<file path="src/rtl/matrix_cfg_loader_if.sv">
// Configuration-stream interface for matrix_cfg_loader.
// The upstream agent (master) drives the serial stream and the clear.
// The loader (slave) drives the four packed select buses and the status strobes.
//   cfg_din/cfg_valid : serial config bit, and the strobe that says when it is sampled
//   cfg_clr           : synchronous clear of the active config; aborts any load
//   cfg_top/bottom    : N_TB select words each, word i at [SEL_W*i +: SEL_W]
//   cfg_left/right    : N_LR select words each, same packing
//   cfg_busy          : a frame is being loaded or checked
//   cfg_done/cfg_err  : one-cycle commit / reject pulses
interface matrix_cfg_loader_if #(
    parameter int N_TB  = 5,
    parameter int N_LR  = 4,
    parameter int SEL_W = 6
);
    logic                    cfg_din;
    logic                    cfg_valid;
    logic                    cfg_clr;
    logic [N_TB*SEL_W-1:0]   cfg_top;
    logic [N_TB*SEL_W-1:0]   cfg_bottom;
    logic [N_LR*SEL_W-1:0]   cfg_left;
    logic [N_LR*SEL_W-1:0]   cfg_right;
    logic                    cfg_busy;
    logic                    cfg_done;
    logic                    cfg_err;

    modport master (
        output cfg_din, cfg_valid, cfg_clr,
        input  cfg_top, cfg_bottom, cfg_left, cfg_right,
        input  cfg_busy, cfg_done, cfg_err
    );

    modport slave (
        input  cfg_din, cfg_valid, cfg_clr,
        output cfg_top, cfg_bottom, cfg_left, cfg_right,
        output cfg_busy, cfg_done, cfg_err
    );
endinterface

</file>
<file path="src/rtl/matrix_cfg_loader.sv">
// Serial configuration loader for the switch-matrix tile.
// It hunts SYNC on the 1-bit stream, then shifts one frame into a shadow register.
// The frame is 18 select words followed by a checksum.
// The frame is checked for checksum and word legality, and then committed atomically
// to the active select buses.
//   clk   : system clock, all state on the rising edge
//   rst_n : asynchronous active-low reset
//   cfg   : matrix_cfg_loader_if.slave (stream in, select buses and status out)
module matrix_cfg_loader #(
    parameter int         N_TB  = 5,
    parameter int         N_LR  = 4,
    parameter int         SEL_W = 6,
    parameter logic [7:0] SYNC  = 8'hA5
) (
    input  logic               clk,
    input  logic               rst_n,
    matrix_cfg_loader_if.slave cfg
);
    localparam int N_WORDS    = 2*N_TB + 2*N_LR;
    localparam int FRAME_BITS = N_WORDS*SEL_W;
    localparam int PAY_BITS   = FRAME_BITS + SEL_W;
    localparam int CNT_W      = $clog2(PAY_BITS);
    localparam int IDX_W      = SEL_W - 3;

    typedef enum logic [1:0] {S_IDLE, S_LOAD, S_CHECK} state_t;

    state_t                  r_state;
    state_t                  w_state_nxt;
    logic [7:0]              r_sync;
    logic [CNT_W-1:0]        r_cnt;
    logic [PAY_BITS-1:0]     r_shadow;
    logic [FRAME_BITS-1:0]   r_act;     // active config, word k at [k*SEL_W +: SEL_W]
    logic                    r_done;
    logic                    r_err;

    logic [7:0]              w_sync_nxt;
    logic                    w_sync_hit;
    logic                    w_last_bit;
    logic                    w_commit;
    logic                    w_reject;
    logic                    w_frame_ok;
    logic [SEL_W-1:0]        w_word [N_WORDS];
    logic [SEL_W-1:0]        w_xor;
    logic [N_WORDS-1:0]      w_illegal;

    assign w_sync_nxt = {r_sync[6:0], cfg.cfg_din};
    assign w_sync_hit = cfg.cfg_valid && (w_sync_nxt == SYNC);
    assign w_last_bit = cfg.cfg_valid && (r_cnt == CNT_W'(PAY_BITS-1));

    // Payload arrives MSB first, so the first word ends up at the top of the shadow.
    for (genvar k = 0; k < N_WORDS; k++) begin : g_word
        localparam int OWN_SIDE = (k < N_TB)          ? 1 :
                                  (k < 2*N_TB)        ? 3 :
                                  (k < 2*N_TB + N_LR) ? 4 : 2;
        localparam int OWN_IDX  = (k < N_TB)          ? k :
                                  (k < 2*N_TB)        ? k - N_TB :
                                  (k < 2*N_TB + N_LR) ? k - 2*N_TB : k - 2*N_TB - N_LR;

        logic [2:0]       w_side;
        logic [IDX_W-1:0] w_idx;

        assign w_word[k] = r_shadow[PAY_BITS-1-k*SEL_W -: SEL_W];
        assign w_side    = w_word[k][2:0];
        assign w_idx     = w_word[k][SEL_W-1:3];

        // Side 0 (open) is legal with any index.
        // A word may not name its own wire.
        assign w_illegal[k] = (w_side > 3'd4) ||
                              (((w_side == 3'd1) || (w_side == 3'd3)) && (w_idx > IDX_W'(N_TB-1))) ||
                              (((w_side == 3'd2) || (w_side == 3'd4)) && (w_idx > IDX_W'(N_LR-1))) ||
                              ((w_side == 3'(OWN_SIDE)) && (w_idx == IDX_W'(OWN_IDX)));
    end

    always_comb begin
        w_xor = '0;
        for (int k = 0; k < N_WORDS; k++) w_xor = w_xor ^ w_word[k];
    end

    assign w_frame_ok = (w_xor == r_shadow[SEL_W-1:0]) && !(|w_illegal);

    // Next-state and pulse decode; cfg_clr overrides everything, including the CHECK exit.
    always_comb begin
        w_state_nxt = r_state;
        w_commit    = 1'b0;
        w_reject    = 1'b0;
        if (cfg.cfg_clr) begin
            w_state_nxt = S_IDLE;
        end else begin
            case (r_state)
                S_IDLE:  if (w_sync_hit) w_state_nxt = S_LOAD;
                S_LOAD:  if (w_last_bit) w_state_nxt = S_CHECK;
                S_CHECK: begin
                    w_state_nxt = S_IDLE;
                    w_commit    = w_frame_ok;
                    w_reject    = !w_frame_ok;
                end
                default: w_state_nxt = S_IDLE;
            endcase
        end
    end

    always_ff @(posedge clk or negedge rst_n) begin
        if (!rst_n) r_state <= S_IDLE;
        else        r_state <= w_state_nxt;
    end

    always_ff @(posedge clk or negedge rst_n) begin
        if (!rst_n) begin
            r_sync   <= '0;
            r_cnt    <= '0;
            r_shadow <= '0;
            r_act    <= '0;
            r_done   <= 1'b0;
            r_err    <= 1'b0;
        end else begin
            r_done <= w_commit;
            r_err  <= w_reject;
            if (cfg.cfg_clr) begin
                r_sync   <= '0;
                r_cnt    <= '0;
                r_shadow <= '0;
                r_act    <= '0;
            end else begin
                case (r_state)
                    S_IDLE: begin
                        r_cnt <= '0;
                        // Zeroing on a hit leaves the register clean for the next return to IDLE.
                        if (cfg.cfg_valid) r_sync <= w_sync_hit ? 8'h00 : w_sync_nxt;
                    end
                    S_LOAD: begin
                        if (cfg.cfg_valid) begin
                            r_shadow <= {r_shadow[PAY_BITS-2:0], cfg.cfg_din};
                            r_cnt    <= r_cnt + CNT_W'(1);
                        end
                    end
                    S_CHECK: begin
                        r_sync <= '0;
                        r_cnt  <= '0;
                        if (w_commit) begin
                            for (int k = 0; k < N_WORDS; k++)
                                r_act[k*SEL_W +: SEL_W] <= w_word[k];
                        end
                    end
                    default: begin
                        r_sync <= '0;
                        r_cnt  <= '0;
                    end
                endcase
            end
        end
    end

    assign cfg.cfg_top    = r_act[N_TB*SEL_W-1:0];
    assign cfg.cfg_bottom = r_act[2*N_TB*SEL_W-1:N_TB*SEL_W];
    assign cfg.cfg_left   = r_act[(2*N_TB+N_LR)*SEL_W-1:2*N_TB*SEL_W];
    assign cfg.cfg_right  = r_act[FRAME_BITS-1:(2*N_TB+N_LR)*SEL_W];
    assign cfg.cfg_busy   = (r_state != S_IDLE);
    assign cfg.cfg_done   = r_done;
    assign cfg.cfg_err    = r_err;
endmodule

</file>
<file path="src/flat_wrapper.sv">
// flat-port wrapper written by rule: the top's interface ports become plain ports
module matrix_cfg_loader_flat 
#(
    parameter int         N_TB  = 5,
    parameter int         N_LR  = 4,
    parameter int         SEL_W = 6,
    parameter logic [7:0] SYNC  = 8'hA5
)
  (clk, rst_n, cfg_cfg_din, cfg_cfg_valid, cfg_cfg_clr, cfg_cfg_top, cfg_cfg_bottom, cfg_cfg_left, cfg_cfg_right, cfg_cfg_busy, cfg_cfg_done, cfg_cfg_err);
  matrix_cfg_loader_if #(.N_TB(N_TB), .N_LR(N_LR), .SEL_W(SEL_W)) cfg_i ();
  input  logic clk;
  input  logic rst_n;
  input wire logic [$bits(cfg_i.cfg_din)-1:0] cfg_cfg_din;
  input wire logic [$bits(cfg_i.cfg_valid)-1:0] cfg_cfg_valid;
  input wire logic [$bits(cfg_i.cfg_clr)-1:0] cfg_cfg_clr;
  output wire logic [$bits(cfg_i.cfg_top)-1:0] cfg_cfg_top;
  output wire logic [$bits(cfg_i.cfg_bottom)-1:0] cfg_cfg_bottom;
  output wire logic [$bits(cfg_i.cfg_left)-1:0] cfg_cfg_left;
  output wire logic [$bits(cfg_i.cfg_right)-1:0] cfg_cfg_right;
  output wire logic [$bits(cfg_i.cfg_busy)-1:0] cfg_cfg_busy;
  output wire logic [$bits(cfg_i.cfg_done)-1:0] cfg_cfg_done;
  output wire logic [$bits(cfg_i.cfg_err)-1:0] cfg_cfg_err;
  assign cfg_i.cfg_din = cfg_cfg_din;
  assign cfg_i.cfg_valid = cfg_cfg_valid;
  assign cfg_i.cfg_clr = cfg_cfg_clr;
  assign cfg_cfg_top = cfg_i.cfg_top;
  assign cfg_cfg_bottom = cfg_i.cfg_bottom;
  assign cfg_cfg_left = cfg_i.cfg_left;
  assign cfg_cfg_right = cfg_i.cfg_right;
  assign cfg_cfg_busy = cfg_i.cfg_busy;
  assign cfg_cfg_done = cfg_i.cfg_done;
  assign cfg_cfg_err = cfg_i.cfg_err;
  matrix_cfg_loader #(.N_TB(N_TB), .N_LR(N_LR), .SEL_W(SEL_W), .SYNC(SYNC)) u_core (.clk(clk), .rst_n(rst_n), .cfg(cfg_i));
endmodule
</file>
<file path="config.mk">
export PLATFORM = ihp-sg13g2
export DESIGN_NAME = matrix_cfg_loader_flat
export DESIGN_NICKNAME = d
export VERILOG_FILES = /design/src/rtl/matrix_cfg_loader_if.sv /design/src/rtl/matrix_cfg_loader.sv /design/src/flat_wrapper.sv
export SDC_FILE = /design/constraint.sdc
export NUM_CORES = 1
export LEC_CHECK = 0
export ABC_AREA = 1
export BUFFER_PORTS_ARGS = -buffer_cell sg13g2_buf_2
export CELL_PAD_IN_SITES_DETAIL_PLACEMENT = 0
export CELL_PAD_IN_SITES_GLOBAL_PLACEMENT = 1
export CORE_MARGIN = 35
export CORE_UTILIZATION = 43
export DETAILED_ROUTE_END_ITERATION = 12
export GPL_ROUTABILITY_DRIVEN = 0
export PLACE_DENSITY = 0.8
export SLEW_MARGIN = 20
export SYNTH_ARGS = -nofsm -noshare
export SYNTH_HDL_FRONTEND = slang
export SYNTH_SLANG_ARGS = --single-unit
</file>
<file path="constraint.sdc">
create_clock -name clk -period 1.55 [get_ports clk]
set_input_delay 0.0775 -clock clk [delete_from_list [all_inputs] [get_ports clk]]
set_output_delay 0.0775 -clock clk [all_outputs]
set_load 0.05 [all_outputs]
</file>
<file path="ihp-sg13g2_excerpts/config.mk">
# From ihp-sg13g2/config.mk (excerpt)
# The design's config.mk overrides what is set with ?=.
export DONT_USE_CELLS += \
sg13g2_lgcp_1 \
sg13g2_sighold \
sg13g2_slgcp_1 \
sg13g2_dfrbp_2
export CORE_MARGIN ?= 17.5
export PLACE_DENSITY ?= 0.65
export MIN_ROUTING_LAYER    ?= Metal2
export MAX_ROUTING_LAYER    ?= Metal5
</file>
<file path="ihp-sg13g2_excerpts/tech.lef">
# From ihp-sg13g2/lef/sg13g2_tech.lef (excerpt)
LAYER Metal2
  TYPE ROUTING ;
  DIRECTION VERTICAL ;
  PITCH 0.48 ;
  WIDTH 0.20 ;
END Metal2
LAYER Metal3
  TYPE ROUTING ;
  DIRECTION HORIZONTAL ;
  PITCH 0.42 ;
  WIDTH 0.20 ;
END Metal3
LAYER Metal4
  TYPE ROUTING ;
  DIRECTION VERTICAL ;
  PITCH 0.48 ;
  WIDTH 0.20 ;
END Metal4
LAYER Metal5
  TYPE ROUTING ;
  DIRECTION HORIZONTAL ;
  PITCH 0.42 ;
  WIDTH 0.20 ;
END Metal5
# From ihp-sg13g2/lef/sg13g2_stdcell.lef (excerpt)
SITE CoreSite
  CLASS CORE ;
  SIZE 0.48 BY 3.78 ;
END CoreSite
</file>
<file path="ihp-sg13g2_excerpts/setRC.tcl">
# From ihp-sg13g2/setRC.tcl (excerpt)
# kohm/um and pF/um, for estimates until the routed wires are extracted.
set_layer_rc -layer Metal2 -resistance 2.53519E-03 -capacitance 1.69121E-04
set_layer_rc -layer Metal3 -resistance 1.54329E-03 -capacitance 1.82832E-04
set_layer_rc -layer Metal4 -resistance 6.31424E-04 -capacitance 1.66454E-04
set_layer_rc -layer Metal5 -resistance 6.84051E-04 -capacitance 8.57431E-05
set_wire_rc -signal -resistance 2.07259E-03 -capacitance 1.73072E-04
set_wire_rc -clock -resistance 2.48603E-03 -capacitance 1.44812E-04
</file>
<file path="ihp-sg13g2_excerpts/cells.lib">
/* Excerpt of the cell library that the flow read, with its values unchanged. Cells: for some kinds
   of gate, the type with the most instances after synthesis of the first run. It also covers part
   of the worst setup path after synthesis of the first run. Some of that path's arcs have their
   delay table, with only the index points near the path's slews and loads. Everything else is left
   out. */
/* ihp-sg13g2/lib/sg13g2_stdcell_typ_1p20V_25C.lib */
library (sg13g2_stdcell_typ_1p20V_25C) {
  delay_model : table_lookup;
  capacitive_load_unit (1,pf);
  leakage_power_unit : "1pW";
  time_unit : "1ns";
  voltage_unit : "1V";
  nom_temperature : 25;
  nom_voltage : 1.2;
  operating_conditions (sg13g2_stdcell_typ_1p20V_25C) {
    process : 1;
    temperature : 25;
    voltage : 1.2;
  }
  lu_table_template (TIMING_DELAY_7x7ds1) {
    variable_1 : input_net_transition;
    variable_2 : total_output_net_capacitance;
  }
  cell (sg13g2_buf_8) {
    area : 23.5872;
    pin (X) {
      direction : "output";
      function : "A";
      timing () {
        related_pin : "A";
        timing_sense : positive_unate;
        timing_type : combinational;
        cell_fall (TIMING_DELAY_7x7ds1) {
          index_1 ("0.0186, 0.0966, 0.174");
          index_2 ("0.001, 0.1872, 0.312");
          values ( \
            "0.0630408, 0.128584, 0.164302", \
            "0.100198, 0.166951, 0.202729", \
            "0.124937, 0.193854, 0.229647" \
          );
        }
      }
    }
    pin (A) {
      direction : "input";
      capacitance : 0.00856578;
    }
  }
  cell (sg13g2_dfrbpq_1) {
    area : 48.9888;
    cell_leakage_power : 510.516;
    pin (Q) {
      direction : "output";
      function : "IQ";
      timing () {
        related_pin : "CLK";
        timing_sense : non_unate;
        timing_type : rising_edge;
        cell_rise (TIMING_DELAY_7x7ds1) {
          index_1 ("0.0186, 0.0966, 0.174");
          index_2 ("0.001, 0.0234");
          values ( \
            "0.156312, 0.221556", \
            "0.193883, 0.259702", \
            "0.219552, 0.28525" \
          );
        }
      }
    }
    pin (CLK) {
      direction : "input";
      capacitance : 0.00276968;
    }
    pin (D) {
      direction : "input";
      capacitance : 0.00141962;
    }
    pin (RESET_B) {
      direction : "input";
      capacitance : 0.00508666;
    }
    ff (IQ,IQN) {
      clear : "RESET_B'";
      clocked_on : "CLK";
      next_state : "D";
    }
  }
  cell (sg13g2_inv_1) {
    area : 5.4432;
    cell_leakage_power : 63.0032;
    pin (Y) {
      direction : "output";
      function : "!(A)";
    }
    pin (A) {
      direction : "input";
      capacitance : 0.00286745;
    }
  }
  cell (sg13g2_inv_16) {
    area : 34.4736;
    pin (Y) {
      direction : "output";
      function : "!(A)";
      timing () {
        related_pin : "A";
        timing_sense : negative_unate;
        timing_type : combinational;
        cell_rise (TIMING_DELAY_7x7ds1) {
          index_1 ("0.0186, 0.0966");
          index_2 ("0.001, 0.3744");
          values ( \
            "0.0190126, 0.0883984", \
            "0.0333817, 0.130561" \
          );
        }
      }
    }
    pin (A) {
      direction : "input";
      capacitance : 0.0435406;
    }
  }
  cell (sg13g2_nand2_1) {
    area : 7.2576;
    cell_leakage_power : 81.2456;
    pin (Y) {
      direction : "output";
      function : "!(A*B)";
    }
    pin (A) {
      direction : "input";
      capacitance : 0.00288593;
    }
    pin (B) {
      direction : "input";
      capacitance : 0.00297812;
    }
  }
  cell (sg13g2_nand2b_2) {
    area : 14.5152;
    pin (Y) {
      direction : "output";
      function : "!(!A_N*B)";
      timing () {
        related_pin : "B";
        timing_sense : negative_unate;
        timing_type : combinational;
        cell_fall (TIMING_DELAY_7x7ds1) {
          index_1 ("0.0186, 0.0966");
          index_2 ("0.001, 0.0468");
          values ( \
            "0.0274965, 0.129096", \
            "0.0485484, 0.170376" \
          );
        }
      }
    }
    pin (A_N) {
      direction : "input";
      capacitance : 0.00219968;
    }
    pin (B) {
      direction : "input";
      capacitance : 0.00561566;
    }
  }
  cell (sg13g2_nor2_2) {
    area : 10.8864;
    pin (Y) {
      direction : "output";
      function : "!(A+B)";
      timing () {
        related_pin : "A";
        timing_sense : negative_unate;
        timing_type : combinational;
        cell_rise (TIMING_DELAY_7x7ds1) {
          index_1 ("0.0186, 0.0966");
          index_2 ("0.001, 0.0234");
          values ( \
            "0.0393946, 0.106203", \
            "0.0627281, 0.136898" \
          );
        }
      }
    }
    pin (A) {
      direction : "input";
      capacitance : 0.00580332;
    }
    pin (B) {
      direction : "input";
      capacitance : 0.00560432;
    }
  }
  cell (sg13g2_o21ai_1) {
    area : 9.072;
    cell_leakage_power : 126.64;
    pin (Y) {
      direction : "output";
      function : "!((A1+A2)*B1)";
    }
    pin (A1) {
      direction : "input";
      capacitance : 0.00337155;
    }
    pin (A2) {
      direction : "input";
      capacitance : 0.0033406;
    }
    pin (B1) {
      direction : "input";
      capacitance : 0.00320963;
    }
  }
}
</file>
Word-level counts from Yosys, hierarchy flattened. Index checks and enable logic that the tools add are counted.

Add/sub/neg operators: 1. Multiplexer cells: 21. Equal/unequal tests: 96. Magnitude comparators: 54. Reduce and logical (&&, ||, !) cells: 164. Bitwise gates (word level): 17.

Operators with widths (count): $mux 114 (3); $mux 108 (3); $eq 3x2->1 const B (44); $gt 3x3->1 const B (36); $xor 6x6->6 (17); $logic_or 1x1->1 (90); $eq 3x1->1 const B (22); $eq 3x3->1 const B (20); $logic_and 1x1->1 (57); $gt 3x2->1 const B (18); $mux 7 (6); $reduce_or 18->1 (1); $pmux 7 s2 (1); $logic_not 3->1 (4); $reduce_bool 2->1 (5); $eq 8x8->1 const B (1); $reduce_and 2->1 (4); $add 7x1->7 const B (1); $eq 7x7->1 const B (1); $eq 6x6->1 (1); $mux 2 (3); $ne 3x2->1 const B (2); $ne 3x3->1 const B (2); $mux 1 (4); 6 further kinds (7).

Flip-flop bits (word level): 240. Output and inout port bits: 111. Input bits: 5. Word-level logic and storage cells: 360.

Longest topological paths before layout. Gate-level depths: netlist of the first run.

Depth after elaboration: 24. Mapped depth: 21. Mapped depth without buffers: 17.

Worst setup path after synthesis of the first run. No wires, ideal clock.

Kind: reg2reg. Start point: register u_core.r_shadow[17]. End point: register u_core.r_act[15]. Stages on the path, launching flop included: 19. Buffers on the path: 4. Library setup time: 118 ps. Required time: 1432 ps. Slack: 59 ps. Period minus slack after synthesis: 1491 ps. Arrival: 1373 ps. Cells stage by stage: dfrbpq_1 > buf_8 > xor2_1 > xor2_1 > nand2_2 > nand2_1 > nand2b_2 > nand2_2 > nand2_2 > nand2_1 > nand2_2 > nor2_2 > nand3_1 > buf_8 > inv_16 > buf_16 > buf_16 > nand2_2 > nand2_1.

Cells in the longest elaborated chain, start to end: 12. Elaborated cells between the ends (all ways): 19. Classes of those cells: order compare: 2; eq/ne: 2; mux: 2; bitwise: 2; reduce/logical: 11.

RTL lines: start: declaration (line matrix_cfg_loader.sv:31) `logic [PAY_BITS-1:0] r_shadow;`; start signal: assignment (line matrix_cfg_loader.sv:132) `r_shadow <= {r_shadow[PAY_BITS-2:0], cfg.cfg_din};`; $gt 3x3->1 (line matrix_cfg_loader.sv:69) `(((w_side == 3'd1) || (w_side == 3'd3)) && (w_idx > IDX_W'(N_TB-1))) ||`; $logic_and 1x1->1 (line matrix_cfg_loader.sv:69); $logic_or 1x1->1 (line matrix_cfg_loader.sv:68) `assign w_illegal[k] = (w_side > 3'd4) ||`; $logic_or 1x1->1 (line matrix_cfg_loader.sv:69); $logic_or 1x1->1 (line matrix_cfg_loader.sv:70) `(((w_side == 3'd2) || (w_side == 3'd4)) && (w_idx > IDX_W'(N_LR-1))) ||`; $reduce_or 18->1 (line matrix_cfg_loader.sv:79) `assign w_frame_ok = (w_xor == r_shadow[SEL_W-1:0]) && !(|w_illegal);`; $logic_not 1->1 (line matrix_cfg_loader.sv:79); $logic_and 1x1->1 (*) (line matrix_cfg_loader.sv:79); $mux 1 (*) (line matrix_cfg_loader.sv:89) `case (r_state)`; $mux 1 (*) (line matrix_cfg_loader.sv:86) `if (cfg.cfg_clr) begin`; $reduce_bool 2->1 (no source line) (*); $reduce_and 2->1 (no source line) (*); end signal: indexed assignment (line matrix_cfg_loader.sv:141) `r_act[k*SEL_W +: SEL_W] <= w_word[k];`; end: declaration (line matrix_cfg_loader.sv:32) `logic [FRAME_BITS-1:0] r_act;`.

Mark *: on every way between the ends. The rest lies on a longest branch, timed or not. A chain may end at the register's enable or synchronous reset.

Worst setup path after layout of the first run.
Start point: register u_core.r_shadow[13]. End point: register u_core.r_act[7].

Cells in the longest elaborated chain, start to end: 13. Elaborated cells between the ends (all ways): 23. Classes of those cells: order compare: 1; eq/ne: 5; mux: 2; bitwise: 2; reduce/logical: 13.

RTL lines (line): branches (longest 8 deep; another with $gt 3x3->1); $logic_and 1x1->1 (*) (matrix_cfg_loader.sv:79); $mux 1 (*) (matrix_cfg_loader.sv:89); $mux 1 (*) (matrix_cfg_loader.sv:86); $reduce_bool 2->1 (no source line) (*); $reduce_and 2->1 (no source line) (*).

Every way passes the cells marked *.

The excerpt's cells in the synthesized netlist of the first run.
Cells by type: nand2_1 (count 365, area 2649.0 um2); dfrbpq_1 (count 240, area 11757.3 um2); inv_1 (count 129, area 702.2 um2); o21ai_1 (count 128, area 1161.2 um2); buf_8 (count 35, area 825.6 um2); nor2_2 (count 6, area 65.3 um2); inv_16 (count 1, area 34.5 um2); nand2b_2 (count 1, area 14.5 um2); other types (17) (count 607, area 6143.6 um2); all cells (count 1512, area 23353.1 um2).

Slew, load and delay along the worst setup path after synthesis of the first run. No wires, ideal clock.

Kind: reg2reg. Launch clock arrival: 0.0000 ns.

Arc by arc: dfrbpq_1 (pins CLK->Q, transitions rise->rise, slew at the input 0.0000 ns, fanout 1, output load 0.0087 pF, cell delay 0.1698 ns); buf_8 (pins A->X, transitions rise->rise, slew at the input 0.0467 ns, fanout 6, output load 0.0207 pF, cell delay 0.0773 ns); xor2_1 (pins B->X, transitions rise->rise, slew at the input 0.0252 ns, fanout 2, output load 0.0103 pF, cell delay 0.1311 ns); xor2_1 (pins B->X, transitions rise->rise, slew at the input 0.1150 ns, fanout 1, output load 0.0057 pF, cell delay 0.1386 ns); nand2_2 (pins A->Y, transitions rise->fall, slew at the input 0.0828 ns, fanout 2, output load 0.0057 pF, cell delay 0.0570 ns); nand2_1 (pins A->Y, transitions fall->rise, slew at the input 0.0412 ns, fanout 1, output load 0.0057 pF, cell delay 0.0436 ns); nand2b_2 (pins B->Y, transitions rise->fall, slew at the input 0.0410 ns, fanout 3, output load 0.0112 pF, cell delay 0.0574 ns); nand2_2 (pins A->Y, transitions fall->rise, slew at the input 0.0495 ns, fanout 2, output load 0.0086 pF, cell delay 0.0404 ns); nand2_2 (pins A->Y, transitions rise->fall, slew at the input 0.0490 ns, fanout 1, output load 0.0028 pF, cell delay 0.0403 ns); nand2_1 (pins A->Y, transitions fall->rise, slew at the input 0.0344 ns, fanout 1, output load 0.0057 pF, cell delay 0.0413 ns); nand2_2 (pins A->Y, transitions rise->fall, slew at the input 0.0432 ns, fanout 1, output load 0.0058 pF, cell delay 0.0457 ns); nor2_2 (pins A->Y, transitions fall->rise, slew at the input 0.0345 ns, fanout 1, output load 0.0029 pF, cell delay 0.0500 ns); nand3_1 (pins A->Y, transitions rise->fall, slew at the input 0.0334 ns, fanout 1, output load 0.0084 pF, cell delay 0.0946 ns); buf_8 (pins A->X, transitions fall->fall, slew at the input 0.1009 ns, fanout 10, output load 0.0796 pF, cell delay 0.1298 ns); inv_16 (pins A->Y, transitions fall->rise, slew at the input 0.0470 ns, fanout 9, output load 0.0870 pF, cell delay 0.0426 ns); buf_16 (pins A->X, transitions rise->rise, slew at the input 0.0356 ns, fanout 10, output load 0.0581 pF, cell delay 0.0755 ns); buf_16 (pins A->X, transitions rise->rise, slew at the input 0.0290 ns, fanout 10, output load 0.0568 pF, cell delay 0.0721 ns); nand2_2 (pins A->Y, transitions rise->fall, slew at the input 0.0285 ns, fanout 1, output load 0.0029 pF, cell delay 0.0346 ns); nand2_1 (pins B->Y, transitions fall->rise, slew at the input 0.0298 ns, fanout 1, output load 0.0014 pF, cell delay 0.0314 ns).

Arrival: 1.3729 ns. Required time: 1.4322 ns. Slack: 0.0593 ns.

==> impl_metrics.tcl, run 1 <==
set metrics [dict create \
    hp-class "input port to flop" \
    tritoncts "done" \
    synth-xor-area-share 0.0584 \
    critPathCaptureType "flop" \
    drc_errors 0 \
    drtAntennaViolNets 0 \
    antenna_cells 0 \
    gr-total-overflow 0 \
    drtIter0Drc 542 \
    dpl.cell_count 1978 \
    syn_inst 1512 \
    syn_avg_cell_area_sq_um 15.4 \
    post-place-ws_ns -0.347 \
    grt_start_max_net_pins 9 \
    layout-drive-gt1-share 0.219 \
    taps 0 \
    crit_fanout 4 \
    synth_comb_area_leader "simple AND/OR/NAND/NOR gates" \
    required_ns 1.72 \
    crit_type "flop to flop" \
    wl_per_cell_um 25.5 \
    fin_ws_ns -0.178 \
    grt_pass1_vias 11800 \
    drv_fanout 0 \
    start_util 0.442 \
    synth_compound_area_frac 0.0544 \
    numCtsBuffers 39 \
    synth-simple-area-share 0.277 \
    yosysSeqAreaShare 0.503 \
    cts_buffer_depth 3 \
    synth_nets 1517 \
    first_pass_iters 5 \
    clkSinkCount 240 \
    clock-root-buffer "buf_8" \
    final_hold_viol_count 0 \
    numPortBuffers 115 \
    grt_use_metal4 0 \
    fmax_mhz 579 \
    grt_setup_unrepaired "true" \
    maxSlewViolCount 0 \
    die_h_um 303 \
    post_dp_cell_area_sq_mm 0.0266 \
    clk_pin_slew_ns 0.03 \
    worst_pin_slew_ns 0.271 \
    metal4_length_um 1020 \
    boundaryPins 116 \
    fin_nets 2049 \
    cap_violations 0 \
    metal3_usage 0.120 \
    finClkSkew_ns 0.00926 \
    start_kind "flop" \
    syn_area_sq_mm 0.0234 \
    p_leak_nw 1640 \
    wirelength_um 52100 \
    slew_headroom 0.892 \
    die_area_sq_mm 0.0918 \
    ir_drop_uv 22200 \
    coreArea_sq_mm 0.0528 \
    status "finished with violations" \
    hold_path_depth 4 \
    layout.cells.non_filler 2044 \
    htree_num_levels 3 \
    viasPerCell 5.61 \
    setup_viol 109 \
    arrival_ns 1.90 \
    row_count 60 \
    top_usage_layer "Metal2" \
    ys_ff_latch 240 \
    track_usage 0.0717 \
    final_cell_mix "383 x buf_1, 295 x nand2_1, 282 x nand3_1, 201 x dfrbpq_1, 169 x buf_2" \
    clock_latency_ns 0.30 \
    powerDensity_mw_per_mm2 493 \
    grt_util_metal2 0.171 \
    postLayoutCellArea_sq_mm 0.0294 \
    final.min_clock_period_ns 1.73 \
    grt_pass1_wl_um 79400 \
    place_hpwl_um 40900 \
    final_common_cell "buf_1" \
    dr_wl_metal3_um 23700 \
    vias 11500 \
    antenna_found_initial 0 \
    yosysWarnings 1 \
    rr_worst_depth 16 \
    syn2layout_area_growth_pct 25.9 \
    dieWidth_um 303 \
    drt-metal2-wl_um 27400 \
    utilization 0.557 \
    synthMuxAreaShare 0 \
    failed_checks "setup timing" \
    post-route-period-util 1.11 \
    netlist-cell-type-count 25 \
    hold_ws_ns 0.0520 \
]
state kept, by name, indices dropped and copies added (netlist names):
name                 count
u_core.r_state           2
u_core.r_shadow        114
u_core.cfg.cfg_err       1
u_core.cfg.cfg_done      1
u_core.r_act           108
u_core.r_sync            7
u_core.r_cnt             7
kinds of logic (layout without fill, tap and decap cells):
logic type / after synthesis / after routing
and+or+nand+nor: 782 / 782
buffers and inverters: 256 / 788
DFF: 240 / 240
AOI/OAI and AO/OA: 140 / 140
xor gates and xnor gates: 94 / 94
cell usage after synthesis (all sizes together):
| library cell | count | area (sq um) |
|---|---|---|
| nor2 | 49 | 377 |
| o21ai | 128 | 1160 |
| nand2b | 12 | 114 |
| xnor2 | 74 | 1070 |
| inv | 144 | 842 |
| nand2 | 413 | 3170 |
| nor2b | 5 | 49.0 |
| buf | 112 | 1650 |
| nand3 | 282 | 2560 |
| xor2 | 20 | 290 |
| nand4 | 4 | 43.5 |
| dfrbpq | 240 | 11800 |
| nor3 | 17 | 154 |
| a21oi | 12 | 109 |
worst max-delay path, stage by stage (launching register included):
cell and delay (ns):
dfrbpq_1 0.20, xnor2_1 0.16, buf_2 0.13, inv_1 0.06, nand3_1 0.09, nand2_1 0.06, nand2_2 0.05, nand2_1 0.04
nand2b_1 0.06, nand2_1 0.07, nor2b_2 0.12, nand3_1 0.14, buf_2 0.15, buf_8 0.10, buf_8 0.08, nand3_1 0.04
nand2_1 0.06
metal layers:
layer   part of all wire  up-vias
Metal3              0.45      198
Metal1                 -     6094
Metal5           0.00061        -
Metal2              0.53     5177
Metal4             0.020        8
layout make-up:
class | count | area (sq um)
fill | 2959 | 23400
sequential | 240 | 11800
multi-input combinational | 1016 | 9390
timing repair buffer | 603 | 5690
clock buffer | 41 | 1660
inverter | 144 | 844
what timing repair did:
| item | CTS | global route |
|---|---|---|
| resized for setup | 100 | 83 |
| hold buffers | 2 | 0 |
| pin swaps | 42 | 42 |
| hold endpoints to repair | 2 | 0 |
| setup buffers | 13 | 12 |
| endpoints found under the setup margin | 110 | 110 |
path summary, 6_finish.rpt:
check                           slack [ns]                 from                  end
worst max-delay path                 -0.18  u_core.r_shadow[13]      u_core.r_act[7]
worst min-delay path                  0.05          cfg_cfg_clr      u_core.r_cnt[6]
worst max register to register       -0.18  u_core.r_shadow[13]      u_core.r_act[7]
worst min register to register        0.29    u_core.r_act[101]    u_core.r_act[101]
max in group asynchronous             0.83                rst_n  u_core.r_shadow[31]
min in group asynchronous             0.30                rst_n      u_core.r_cnt[1]
power by group:
part	internal [mW]	total, mW	switching [mW]
clock network	3.42	5.26	1.84
logic	0.292	0.798	0.506
registers	8.43	8.44	0.0100
total	12.1	14.5	2.36
through the flow:
stage | power [mW] | TNS, ns
global route | 14.8 | -29.82
finish | 14.5 | -16.60
detailed placement | 9.19 | -29.94
floorplan | 8.87 | 0
global placement | 9.18 | -29.42
CTS | 14.5 | -16.38
No activity file was read; power rests on OpenSTA's default activity.
==> inputs of run 2 (changes only) <==
--- a/config.mk
+++ b/config.mk
@@ -5,15 +5,14 @@
 export SDC_FILE = /design/constraint.sdc
 export NUM_CORES = 1
 export LEC_CHECK = 0
-export ABC_AREA = 1
 export BUFFER_PORTS_ARGS = -buffer_cell sg13g2_buf_2
 export CELL_PAD_IN_SITES_DETAIL_PLACEMENT = 0
 export CELL_PAD_IN_SITES_GLOBAL_PLACEMENT = 1
 export CORE_MARGIN = 35
-export CORE_UTILIZATION = 43
+export CORE_UTILIZATION = 44
 export DETAILED_ROUTE_END_ITERATION = 12
 export GPL_ROUTABILITY_DRIVEN = 0
-export PLACE_DENSITY = 0.8
+export PLACE_DENSITY = 0.82
 export SLEW_MARGIN = 20
 export SYNTH_ARGS = -nofsm -noshare
 export SYNTH_HDL_FRONTEND = slang
==> run 2 against run 1 <==
Compared with the run above: wire length down 11%; largest power group unchanged; global-route usage fell by 0.39 points; via count is 18% lower; the run still ends with setup timing unresolved; worst hold slack got worse by 0.0071 ns; synthesized cell count fell by 17%; register-to-register slack lost 0.09 ns; cell count decreased by 20%; non-clock buffer count decreased by 127.
==> impl_metrics.tcl, run 2 <==
set metrics [dict create \
    status "finished with violations" \
    failed_checks "setup timing" \
    yosysWarnings 1 \
    maxSlewViolCount 0 \
    final_cell_mix "295 x buf_1, 242 x nand2_1, 227 x dfrbpq_1, 152 x buf_2, 136 x a21oi_1" \
    drtAntennaViolNets 0 \
    netlist-cell-type-count 33 \
    syn_inst 1257 \
    clock_latency_ns 0.30 \
    cts_buffer_depth 3 \
    dpl.cell_count 1586 \
    critPathCaptureType "flop" \
    synth_ff_type "dfrbpq_1" \
    antenna_cells 0 \
    slowest_stage "or4_2" \
    taps 0 \
    setup_viol 109 \
    slowest_delay_ns 0.32 \
    clkSinkCount 240 \
    metal3_usage 0.116 \
    powerDensity_mw_per_mm2 515 \
    drv_fanout 0 \
    slew_headroom 0.891 \
    yosysTopAreaCellShare 0.520 \
    synth_commonest_cells "242 x nand2_1, 240 x dfrbpq_1, 136 x a21oi_1" \
    post-route-period-util 1.17 \
    setup_tns_ns -26.86 \
    yosysSeqAreaShare 0.520 \
    synth_nets 1262 \
    start_kind "flop" \
    htree_num_levels 3 \
    wl_per_cell_um 28.2 \
    largest_reg_flops 114 \
    finClkSkew_ns 0.0114 \
    first_pass_iters 4 \
    cap_violations 0 \
    boundaryPins 116 \
    final.min_clock_period_ns 1.82 \
    final_common_cell "buf_1" \
    top_usage_layer "Metal2" \
    fin_nets 1643 \
    dieWidth_um 297 \
    required_ns 1.73 \
    syn2layout_area_growth_pct 18.4 \
    clk_pin_slew_ns 0.02 \
    utilization 0.530 \
    drtIter0Drc 419 \
    row_count 59 \
    track_usage 0.0678 \
    largest-register "u_core.r_shadow" \
    syn_area_sq_mm 0.0226 \
    fmax_mhz 550 \
    tritoncts "done" \
    grt_pass1_vias 9943 \
    start_util 0.448 \
    yosys.cell_count.top_type "nand2_1" \
    die_area_sq_mm 0.0880 \
    grt_util_metal2 0.159 \
    layout.cells.non_filler 1638 \
    hp-class "input port to flop" \
    crit_fanout 8 \
    grt_setup_unrepaired "true" \
    numCtsBuffers 39 \
    clock-root-buffer "buf_8" \
    antenna_found_initial 0 \
    path_cells "xnor2_1 -> xnor2_1 -> xnor2_1 -> xnor2_1 -> xnor2_1 -> nand4_1 -> or4_2 -> buf_8 -> buf_4 -> mux2_1" \
    wirelength_um 46200 \
    gr-total-overflow 0 \
    die_h_um 297 \
    path_common_cell "xnor2_1" \
    synth_area_leaders "dfrbpq_1 52%, mux2_1 8.0%, nand2_1 7.8%" \
    numPortBuffers 115 \
    fin_ws_ns -0.268 \
    syn_avg_cell_area_sq_um 18.0 \
    layout-drive-gt1-share 0.151 \
    grt_pass1_wl_um 70900 \
    viasPerCell 5.75 \
    ir_drop_uv 15500 \
    worst_pin_slew_ns 0.272 \
    post_dp_cell_area_sq_mm 0.0247 \
    synth_top_area_cell "dfrbpq_1" \
    postLayoutCellArea_sq_mm 0.0268 \
    arrival_ns 2.00 \
    final_hold_viol_count 0 \
    vias 9424 \
    top_regs "u_core.r_shadow: 114 flops, u_core.r_act: 108 flops" \
    grt_use_metal4 0.0000952 \
    post-place-ws_ns -0.327 \
    ys_ff_latch 240 \
    power_mw 13.8 \
    p_leak_nw 1650 \
    place_hpwl_um 36500 \
    drc_errors 0 \
    coreArea_sq_mm 0.0505 \
    hold_ws_ns 0.0449 \
    grt_start_max_net_pins 9 \
    crit_type "flop to flop" \
]
==> run 2: changes by cell type in the layout (fill, tap and decap cells not counted), moves of 17 or more <==
| cell | delta |
|---|---|
| a21oi_1 | +124 |
| nand2_2 | -118 |
| nand3_1 | -278 |
| dfrbpq_2 | -26 |
| buf_1 | -88 |
| xnor2_1 | +21 |
| dfrbpq_1 | +26 |
| nand2_1 | -53 |
| o21ai_1 | -102 |
| buf_2 | -17 |
| buf_8 | -17 |
| inv_1 | -102 |
| nor2b_1 | +110 |
| mux2_1 | +100 |
==> run 2: kinds of logic (layout without fill, tap and decap cells) <==
logic type / Yosys count / in the layout / synth area share
muxes: 109 / 109 / 0.0882
DFF: 240 / 240 / 0.520
xor gates and xnor gates: 115 / 115 / 0.0738
buffers and inverters: 162 / 543 / 0.0832
and+or+nand+nor: 454 / 454 / 0.163
AOI/OAI and AO/OA: 177 / 177 / 0.0725
==> run 2: critical path, delay by kind of cell (launching register included) <==
family	cells	cell delay [ns]
buffers and inverters	2	0.24
DFF	1	0.19
and+or+nand+nor	2	0.47
xor gates and xnor gates	5	0.67
muxes	1	0.13
==> run 2: layer usage <==
metal,share of wire,vias to the layer above,wire length [um]
Metal5,0.00089,-,41
Metal4,0.016,2,731
Metal1,-,5005,-
Metal3,0.47,117,21800
Metal2,0.51,4300,23600
==> run 2: worst paths after layout <==
check	from	end	slack, ns	depth (start not counted)
setup / recovery	u_core.r_shadow[42]	u_core.r_act[66]	-0.27	10
hold / removal	cfg_cfg_valid	u_core.r_cnt[0]	0.04	3
setup reg to reg	u_core.r_shadow[42]	u_core.r_act[66]	-0.27	10
hold reg to reg	u_core.r_sync[6]	u_core.r_sync[6]	0.30	2
max in group asynchronous	rst_n	u_core.r_act[46]	0.54	5
min in group asynchronous	rst_n	u_core.r_act[37]	0.38	2
==> run 2: power breakdown <==
group | internal (mW) | total, mW | switching [mW]
combinational | 0.0469 | 0.201 | 0.154
clock | 3.42 | 5.21 | 1.79
sequential | 8.39 | 8.39 | 0.00116
total | 11.9 | 13.8 | 1.95
==> run 2: cell type report <==
| class | count | area, sq um |
|---|---|---|
| Fill cell | 2798 | 23700 |
| Clock buffer | 41 | 1660 |
| Multi-Input combinational cell | 855 | 8990 |
| Timing Repair Buffer | 476 | 4210 |
| Sequential cell | 240 | 11800 |
| Inverter | 26 | 142 |
==> run 2: repair_timing <==
action	4_1_cts	5_1_grt
hold buffers	2	0
endpoints found under the hold margin	4	0
setup buffers	6	3
pin swaps	19	3
gates resized for setup	28	12
endpoints found under the setup margin	109	110
==> inputs of run 3 (changes only) <==
--- a/config.mk
+++ b/config.mk
@@ -6,13 +6,11 @@
 export NUM_CORES = 1
 export LEC_CHECK = 0
 export BUFFER_PORTS_ARGS = -buffer_cell sg13g2_buf_2
-export CELL_PAD_IN_SITES_DETAIL_PLACEMENT = 0
-export CELL_PAD_IN_SITES_GLOBAL_PLACEMENT = 1
 export CORE_MARGIN = 35
-export CORE_UTILIZATION = 44
+export CORE_UTILIZATION = 55
 export DETAILED_ROUTE_END_ITERATION = 12
 export GPL_ROUTABILITY_DRIVEN = 0
-export PLACE_DENSITY = 0.82
+export PLACE_DENSITY = 0.81
 export SLEW_MARGIN = 20
 export SYNTH_ARGS = -nofsm -noshare
 export SYNTH_HDL_FRONTEND = slang
==> constraint.sdc (replaced) <==
create_clock -name clk -period 1.8 [get_ports clk]
set_input_delay 0.09 -clock clk [delete_from_list [all_inputs] [get_ports clk]]
set_output_delay 0.09 -clock clk [all_outputs]
set_load 0.05 [all_outputs]
==> run 3 against run 2 <==
Compared with the run above: the run still ends with setup timing unresolved; sequential share of layout area grew 1.6 points; worst hold slack lost 0.0031 ns; first-iteration DRC count rose by 17%; cell count is 6.8% lower; clock power is 14% lower; combinational power shrank 17%; via count shrank 2.0%.
==> impl_metrics.tcl, run 3 (synthesis gave the netlist of run 2 again) <==
set metrics [dict create \
    start_kind "flop" \
    boundaryPins 116 \
    post-route-period-util 1.05 \
    largest_reg_flops 114 \
    slew_headroom 0.899 \
    place_hpwl_um 34500 \
    powerDensity_mw_per_mm2 460 \
    power_mw 11.9 \
    taps 0 \
    crit_type "flop to flop" \
    required_ns 1.97 \
    maxSlewViolCount 0 \
    die_h_um 273 \
    first_pass_iters 6 \
    htree_num_levels 3 \
    grt_setup_unrepaired "true" \
    vias 9238 \
    clock-root-buffer "buf_8" \
    setup_viol 104 \
    drv_fanout 0 \
    nFillCells 1852 \
    row_count 52 \
    hp-class "input port to flop" \
    grt_pass1_wl_um 67100 \
    final_hold_viol_count 0 \
    finClkSkew_ns 0.00734 \
    ir_drop_uv 11400 \
    top_regs "u_core.r_shadow: 114 flops, u_core.r_act: 108 flops" \
    utilization 0.648 \
    gr-total-overflow 0 \
    dpl.cell_count 1479 \
    viasPerCell 6.05 \
    postLayoutCellArea_sq_mm 0.0258 \
    crit_fanout 8 \
    antenna_cells 0 \
    fin_ws_ns -0.0872 \
    dieWidth_um 273 \
    layout-drive-gt1-share 0.136 \
    worst_pin_slew_ns 0.254 \
    drc_errors 0 \
    grt_pass1_vias 9439 \
    cts_buffer_depth 3 \
    fin_nets 1532 \
    numPortBuffers 115 \
    syn2layout_area_growth_pct 14.1 \
    status "finished with violations" \
    final_common_cell "nand2_1" \
    antenna_found_initial 0 \
    critPathCaptureType "flop" \
    drtAntennaViolNets 0 \
    final_cell_mix "242 x nand2_1, 238 x dfrbpq_1, 214 x buf_1, 136 x a21oi_1, 128 x buf_2" \
    numCtsBuffers 39 \
    tritoncts "done" \
    clkSinkCount 240 \
    die_area_sq_mm 0.0744 \
    fmax_mhz 530 \
    largest-register "u_core.r_shadow" \
    wirelength_um 44300 \
    clock_latency_ns 0.29 \
    drtIter0Drc 489 \
    final.min_clock_period_ns 1.89 \
    grt_start_max_net_pins 9 \
    arrival_ns 2.06 \
    failed_checks "setup timing" \
    post-place-ws_ns -0.117 \
    p_leak_nw 1060 \
    track_usage 0.0771 \
    clk_pin_slew_ns 0.02 \
    coreArea_sq_mm 0.0398 \
    post_dp_cell_area_sq_mm 0.0239 \
    layout.cells.non_filler 1527 \
    start_util 0.568 \
    cap_violations 0 \
    wl_per_cell_um 29.0 \
]
==> run 3: timing repair <==
item                       in CTS  in global routing
resized for setup              16                  4
pin swaps                       0                  1
setup buffers                   5                  1
hold endpoints to repair        1                  0
hold buffers                    1                  0
setup endpoints to repair     105                109
==> run 3: metal layers <==
metal	up-vias	GRT usage	routed length [um]
Metal1	4785	-	-
Metal2	4231	0.183	22000
Metal3	218	0.129	20900
Metal4	4	0.00150	1280
Metal5	-	0	36
==> run 3: worst paths after layout <==
kind                                           from                  end  slack (ns)  cells past startpoint
worst max-delay path            u_core.r_shadow[18]     u_core.r_act[12]       -0.09                     10
max in group asynchronous                     rst_n  u_core.r_shadow[37]        1.07                      4
worst min register to register     u_core.r_sync[6]     u_core.r_sync[6]        0.30                      2
worst min-delay path                  cfg_cfg_valid      u_core.r_cnt[0]        0.04                      3
worst max register to register  u_core.r_shadow[18]     u_core.r_act[12]       -0.09                     10
min in group asynchronous                     rst_n     u_core.r_sync[4]        0.06                      1
==> run 3: final cells by class <==
cell class              instances  area (sq um)  area share
clock buffers                  41          1660      0.0645
inverters                      26           142     0.00549
multi-input cells             855          8990       0.349
flip-flops and latches        240         11800       0.456
repair buffers                365          3240       0.125
==> run 3: report_power, final <==
part / switching, mW / internal, mW
sequential: 0.00117 / 7.22
clock: 1.54 / 2.94
combinational: 0.132 / 0.0351
total: 1.67 / 10.2
==> run 3: critical path, stage by stage, from the launching register on <==
cell and delay, ns:
dfrbpq_2 0.20, mux2_1 0.16, a22oi_1 0.18, and3_1 0.17
o21ai_1 0.05, or4_1 0.19, or3_1 0.16, or4_2 0.26
buf_4 0.14, buf_4 0.12, mux2_1 0.14
==> run 3: through the flow <==
step / hold slack, ns / setup TNS (ns)
after global routing: 0.0165 / -14.84
final: 0.0417 / -5.62
after CTS: 0.0170 / -5.02
after floorplan: 0.187 / 0
after global placement: 0.292 / -5.74
after detailed placement: 0.298 / -7.97
